--- src/rtl/divider_pkg.sv ---
// Shared types and constants for the restoring radix-2 divider.
// Optional divide-by-zero flag is enabled by defining DIVIDER_DBZ_EN.
package divider_pkg;

    localparam int DIVIDER_N = 128;

    typedef enum logic [1:0] {
        IDLE = 2'd0,
        BUSY = 2'd1,
        DONE = 2'd2
    } state_t;

endpackage

--- src/rtl/divider_if.sv ---
// Request/result bundle between a divider client (master) and the divider (slave).
// div_by_zero exists only when DIVIDER_DBZ_EN is defined.
interface divider_if #(
    parameter int N = divider_pkg::DIVIDER_N
);
    logic         start;
    logic [N-1:0] in1;
    logic [N-1:0] in2;
    logic         ready;
    logic [N-1:0] quotient;
    logic [N-1:0] remainder;
`ifdef DIVIDER_DBZ_EN
    logic         div_by_zero;

    modport master (output start, in1, in2,
                    input  ready, quotient, remainder, div_by_zero);
    modport slave  (input  start, in1, in2,
                    output ready, quotient, remainder, div_by_zero);
`else
    modport master (output start, in1, in2,
                    input  ready, quotient, remainder);
    modport slave  (input  start, in1, in2,
                    output ready, quotient, remainder);
`endif
endinterface

--- src/rtl/divider_step.sv ---
// One combinational restoring division step: shift in a dividend bit,
// trial-subtract the divisor, keep the difference when it is non-negative.
module divider_step #(
    parameter int N = divider_pkg::DIVIDER_N
) (
    input  logic [N:0]   rem_in,
    input  logic         dividend_bit,
    input  logic [N-1:0] divisor,
    output logic [N:0]   rem_out,
    output logic         q_bit
);
    logic [N+1:0] shifted;
    logic [N+1:0] diff;

    assign shifted = {rem_in, dividend_bit};
    assign diff    = shifted - {2'b00, divisor};

    // A zero divisor always "fits"; this keeps the top bit of a growing
    // partial remainder from flipping the sign test.
    assign q_bit   = ~diff[N+1] | (divisor == '0);
    assign rem_out = q_bit ? diff[N:0] : shifted[N:0];

endmodule

--- src/rtl/divider.sv ---
// Multi-cycle unsigned divider: one restoring step per clock, N clocks per result.
// Define DIVIDER_DBZ_EN to add the div_by_zero flag and a 1-cycle zero-divisor path.
module divider
    import divider_pkg::*;
#(
    parameter int N = DIVIDER_N
) (
    input logic      clock,
    input logic      reset,
    divider_if.slave bus
);
    localparam int            CW        = $clog2(N);
    localparam logic [CW-1:0] LAST_STEP = CW'(N - 1);

    state_t        state_reg;
    state_t        state_next;
    logic [CW-1:0] count_reg;
    logic [N-1:0]  dividend_reg;
    logic [N-1:0]  divisor_reg;
    logic [N-1:0]  quot_reg;
    logic [N:0]    rem_reg;
    logic [N:0]    step_rem_in;
    logic [N:0]    step_rem_out;
    logic          step_q_bit;
    logic          last_step;
`ifdef DIVIDER_DBZ_EN
    logic          dbz_reg;
`endif

    assign last_step = (count_reg == LAST_STEP);

    // The first step starts from a zero partial remainder, so the visible
    // result registers are left untouched until BUSY actually begins.
    assign step_rem_in = (count_reg == '0) ? '0 : rem_reg;

    divider_step #(.N(N)) u_step (
        .rem_in       (step_rem_in),
        .dividend_bit (dividend_reg[N-1]),
        .divisor      (divisor_reg),
        .rem_out      (step_rem_out),
        .q_bit        (step_q_bit)
    );

    always_ff @(posedge clock) begin
        if (reset) begin
            state_reg <= IDLE;
        end else begin
            state_reg <= state_next;
        end
    end

    always_comb begin
        state_next = state_reg;
        case (state_reg)
            IDLE: begin
                if (bus.start) begin
                    state_next = BUSY;
                end
            end
            BUSY: begin
`ifdef DIVIDER_DBZ_EN
                if (dbz_reg || last_step) begin
                    state_next = DONE;
                end
`else
                if (last_step) begin
                    state_next = DONE;
                end
`endif
            end
            DONE: begin
                if (!bus.start) begin
                    state_next = IDLE;
                end
            end
            default: state_next = IDLE;
        endcase
    end

    always_ff @(posedge clock) begin
        if (reset) begin
            count_reg    <= '0;
            dividend_reg <= '0;
            divisor_reg  <= '0;
            quot_reg     <= '0;
            rem_reg      <= '0;
`ifdef DIVIDER_DBZ_EN
            dbz_reg      <= 1'b0;
`endif
        end else begin
            case (state_reg)
                IDLE: begin
                    if (bus.start) begin
                        dividend_reg <= bus.in1;
                        divisor_reg  <= bus.in2;
                        count_reg    <= '0;
`ifdef DIVIDER_DBZ_EN
                        dbz_reg      <= (bus.in2 == '0);
`endif
                    end
                end
                BUSY: begin
`ifdef DIVIDER_DBZ_EN
                    if (dbz_reg) begin
                        quot_reg <= '1;
                        rem_reg  <= {1'b0, dividend_reg};
                    end else
`endif
                    begin
                        rem_reg      <= step_rem_out;
                        quot_reg     <= {quot_reg[N-2:0], step_q_bit};
                        dividend_reg <= {dividend_reg[N-2:0], 1'b0};
                        count_reg    <= last_step ? '0 : count_reg + CW'(1);
                    end
                end
                default: ;
            endcase
        end
    end

    assign bus.ready     = (state_reg == DONE);
    assign bus.quotient  = quot_reg;
    assign bus.remainder = rem_reg[N-1:0];
`ifdef DIVIDER_DBZ_EN
    assign bus.div_by_zero = dbz_reg;
`endif

endmodule

--- src/flat_wrapper.sv ---
// flat-port wrapper written by rule: the top's interface ports become plain ports
module divider_flat import divider_pkg::*;
#(
    parameter int N = DIVIDER_N
)
  (clock, reset, bus_start, bus_in1, bus_in2, bus_ready, bus_quotient, bus_remainder);
  divider_if #(.N(N)) bus_i ();
  input logic clock;
  input logic reset;
  input wire logic [$bits(bus_i.start)-1:0] bus_start;
  input wire logic [$bits(bus_i.in1)-1:0] bus_in1;
  input wire logic [$bits(bus_i.in2)-1:0] bus_in2;
  output wire logic [$bits(bus_i.ready)-1:0] bus_ready;
  output wire logic [$bits(bus_i.quotient)-1:0] bus_quotient;
  output wire logic [$bits(bus_i.remainder)-1:0] bus_remainder;
  assign bus_i.start = bus_start;
  assign bus_i.in1 = bus_in1;
  assign bus_i.in2 = bus_in2;
  assign bus_ready = bus_i.ready;
  assign bus_quotient = bus_i.quotient;
  assign bus_remainder = bus_i.remainder;
  divider #(.N(N)) u_core (.clock(clock), .reset(reset), .bus(bus_i));
endmodule
--- config.mk ---
export PLATFORM = ihp-sg13g2
export DESIGN_NAME = divider_flat
export DESIGN_NICKNAME = d
export VERILOG_FILES = /design/src/rtl/divider_pkg.sv /design/src/rtl/divider_if.sv /design/src/rtl/divider_step.sv /design/src/rtl/divider.sv /design/src/flat_wrapper.sv
export SDC_FILE = /design/constraint.sdc
export NUM_CORES = 2
export LEC_CHECK = 0
export BUFFER_PORTS_ARGS = -buffer_cell sg13g2_buf_2
export CORE_MARGIN = 24
export CORE_UTILIZATION = 45
export CTS_CLUSTER_DIAMETER = 200
export DETAILED_ROUTE_END_ITERATION = 8
export HOLD_SLACK_MARGIN = 0.05
export PLACE_DENSITY = 0.68
export REMOVE_ABC_BUFFERS = 1
export SKIP_LAST_GASP = 1
export SLEW_MARGIN = 25
export SYNTH_ARGS = -nofsm -noshare
export SYNTH_HDL_FRONTEND = slang
export SYNTH_SLANG_ARGS = --single-unit
--- constraint.sdc ---
create_clock -name clock -period 3.5 [get_ports clock]
set_input_delay 0.525 -clock clock [delete_from_list [all_inputs] [get_ports clock]]
set_output_delay 0.525 -clock clock [all_outputs]
set_load 0.03 [all_outputs]
==> results <==
- The area used by sequential logic in the layout is around 26,000 um2.
- The number of detailed-route iterations in the first pass is 5.
- The yosys synthesis warning count is 1.
- After floorplanning, the core was sized to cover roughly 170,000 um2.
- The max-fanout violation count is 1.
- The worst path required time is 3.74 ns.
- The power per standard cell area is between 200 and 250 nW/um2.
- CTS saw 522 sinks.
- The number of levels the H-tree was split into is 4.
- The port buffer count is between 500 and 600.
- The fraction of layout instances using a drive strength above 1 is between 10% and 20%.
- The internal portion of the total power is approximately 14,000 uW.
- The cell with the largest stage delay on the worst path is nand3_1.
- The class of the most critical setup path is register to register.
- In this run the static leakage power is roughly 5.3 uW.
- STA classifies the critical path startpoint as a register.
- Wires add up to approximately 210,000 um.
- The number of placement rows is roughly 110.
- The most instantiated library cell after synthesis is nand2_1.
- Yosys attributes the largest share of cell area to dfrbpq_1 34%, nand2_1 8.5%, nor2_1 7.7%, buf_1 6.5%, o21ai_1 6.5%.
- The number of flip-flops in the largest register is around 130.
- The synthesized netlist devotes roughly 5.4% of its cell area to XOR and XNOR gates.
- The count of vias placed by the detailed router is 43,900.
- The completed layout was analyzed and its total power is around 19,000 uW.
- Among the stages of the critical path, the cell type that occurs most often is buf_8.
- The biggest area contributor in the post-synthesis netlist is dfrbpq_1.
- Synthesis produced 6,119 cells.
- The detailed-route vias per instance is approximately 6.
- The number of max-slew violations in the final report was 0.
- The nature of the critical path endpoint is a register.
- The most used flip-flop cell after synthesis is dfrbpq_1.
- The worst clock skew is around 0.052 ns.
- The number of global-route vias before repair is about 43,000.
- The fraction of the yosys area taken by sequential cells is ~34%.
- The I/O pin total is about 520.
- The area growth from synthesis to layout is 17.5%.
- Net switching is 25.1% of the power.
- In this run, distinct cell masters in the synthesized netlist total 41.
- The first global-routing pass estimated between 300,000 and 400,000 um of wire.
- Dividing the detail-routed wire length by the instance count gives 28.1 um.
- The pre-CTS worst setup slack is -0.0274 ns.
- The power share of the clock group is about a third.
- IR analysis of the VDD net gives a maximum drop of approximately 8.1 mV.
- The congestion estimate from routability-driven global placement came to 0.581.
- The multi-input combinational cell area is ~43,000 um2.
- After filler insertion, the fill cell instance count of the layout stands at 10,000.
- The synthesized netlist devotes between 10% and 20% of its cell area to compound gates.
- The run finished, with violations left.
- The slack of the critical path is about 0.11 ns.
- The die covers approximately 210,000 um2.
- The source-to-sink clock delay at the later pin of the worst-skew pair is 0.38 ns.
- Setup violations remaining at the end of the flow were counted as 0.
- The count of antenna-violating nets left after detailed routing is 0.
- The worst pin sits at a relative slew slack of 69.6%.
- The number of hold-slack violations in the final timing report is 0.
- Of the total synthesized cell area, the portion taken by AND, OR, NAND and NOR gates is between 30 and 40%.
- The final cycle utilization of the critical path is between 90% and 100%.
- The placed wire-length estimate after detailed placement is ~170,000 um.
- The aggregate global-route resource usage is about 12%.
- Entering global routing, the biggest net connects 17 pins.
- The final non-filler cell total is 7,290.
- The largest stage delay on the critical path is between 0.2 and 0.3 ns.
- The post-synthesis mux area share is less than 1%.
- The utilization after layout is between 50% and 60%.
- The synthesized netlist occupies a cell area of ~76,000 um2.
- The analysis attributes to net switching a power of around 4700 uW.
- The initial cell density of the core is a little under half.
- Based on the critical path, the design can be clocked at up to ~0.30 GHz.
- Setup repair after global routing could not meet its margin everywhere.
- The average cell area after synthesis is about 12 um2.
- The share of the synthesized area in the top cell type is 33.7%.
- The total DRC errors in the routed layout is 0.
- For the pin with the worst max-slew slack, the measured transition is 0.762 ns.
- Clock-pin slew was measured on the worst setup and hold paths at 0.03 ns.
- Adding up every negative setup slack in the final design gives 0 ns.
- After synthesis the netlist holds a flip-flop and latch count of 522.
- The number of placed instances, taps included is 7,111.
- The final layout contains 7,536 nets.
- After synthesis, the most frequently instantiated cells are 887 x nand2_1, 808 x nor2_1, 683 x buf_1.
- By area, the combinational part of the netlist is dominated by simple AND/OR/NAND/NOR gates.
- In this run, CTS created clock tree buffers numbering a little over 80.
- The die is ~460 um wide.
- The tap cell count is 0.
- In this run the vertical extent of the chip is 459 um.
- The routed design could run at a clock period as short as 3.39 ns.
- The initial antenna violation count is 0.
- The final reports fail on fanout limit.
- TritonCTS built the clock tree.
- Data on the critical path arrives at its endpoint at ~3.6 ns.
- The max-cap check violation count is 0.
- The part of the power in registers is between 40% and 50%.
- The clock passes through at most 3 buffers.
- The largest fanout on the critical path is 8.
- The overall overflow remaining after global route is 0.
- In this run, the number of DRC markers left after iteration 0 of detailed routing was around 3,000.
- The worst min-delay path category is register to register.
- The antenna diode instance count is 0.
- The power share of the combinational group is 21.5%.
- The clock root buffer master is buf_16.
==> worst max-delay path: cells and delay by family (launching register included) <==
| kind | cells | cell delay, ns |
|---|---|---|
| and+or+nand+nor | 9 | 1.05 |
| xor gates and xnor gates | 1 | 0.11 |
| DFF | 1 | 0.19 |
| buffers and inverters | 10 | 1.01 |
| AOI/OAI and AO/OA | 6 | 0.67 |
| muxes | 1 | 0.22 |
==> layout by cell type (no fill, tap or decap), types with 9 or more instances in the layout <==
cell,Yosys,layout
xor2_1,70,70
nand2_1,887,885
and2_1,117,113
a221oi_1,111,111
nor4_1,16,13
nor2_1,808,792
nor2_2,88,104
tiehi,1,522
xnor2_1,212,212
nor2b_1,139,138
nand3_1,86,86
dfrbpq_1,522,517
nor3_1,157,138
a22oi_1,201,201
and4_1,18,18
a21oi_1,517,510
nor3_2,13,32
inv_1,196,196
buf_16,9,105
a21oi_2,10,17
nand4_1,59,59
buf_4,23,17
nand2b_1,322,322
or3_1,19,18
a21o_1,63,63
o21ai_1,544,544
buf_1,683,720
or2_1,92,92
nor4_2,6,9
nand3b_1,13,13
buf_2,44,569
buf_8,41,33
==> per-layer routing <==
layer   vias to the layer above  track usage (%)  wire length [um]
Metal4                       30            0.491             10600
Metal2                    20100             28.3             99000
Metal3                     1500             20.6             95200
Metal5                        -           0.0403               414
Metal1                    22300                -                 -
==> metrics by stage <==
| step | hold slack (ns) | cell area (um2) |
|---|---|---|
| after floorplan | 0.277 | 72700 |
| after global placement | 0.285 | 83400 |
| after detailed placement | 0.293 | 83400 |
| after CTS | 0.243 | 87800 |
| after global routing | 0.0528 | 89300 |
| final | 0.300 | 89300 |
==> power groups by stage <==
stage          registers [uW]  clock network (uW)  logic, uW
2_1_floorplan            8940                   0       2460
3_3_place_gp             8790                   0       3810
3_5_place_dp             8800                   0       3830
4_1_cts                  8740                6130       3860
5_1_grt                  8770                6390       4460
6_report                 8740                6090       4070
==> final timing paths <==
path | startpoint | endpoint | slack [ns] | cells past startpoint
worst max-delay path | u_core.count_reg[2] | u_core.rem_reg[20] | 0.11 | 27
worst min-delay path | u_core.divisor_reg[33] | u_core.divisor_reg[33] | 0.30 | 2
worst max register to register | u_core.count_reg[2] | u_core.rem_reg[20] | 0.11 | 27
worst min register to register | u_core.divisor_reg[33] | u_core.divisor_reg[33] | 0.30 | 2
==> final cells by class <==
class | count | area share (%)
multi-input cells | 4598 | 47.6
tie cells | 522 | 4.24
inverters | 198 | 1.22
flip-flops and latches | 522 | 28.7
repair buffers | 1352 | 13.3
clock buffers | 98 | 4.98
==> what timing repair did <==
item	4_1_cts	5_1_grt
hold buffers	0	6
endpoints found under the setup margin	3	130
setup buffers	1	76
pin swaps	0	85
endpoints found under the hold margin	0	6
gates resized for setup	0	127
==> kinds of logic after synthesis <==
logic type      after synthesis
compound gates             1449
simple gates               2865
buf+inv                     998
flops                       522
mux                           2
other cells                   1
xor+xnor                    282
No activity file was read; power rests on OpenSTA's default activity.
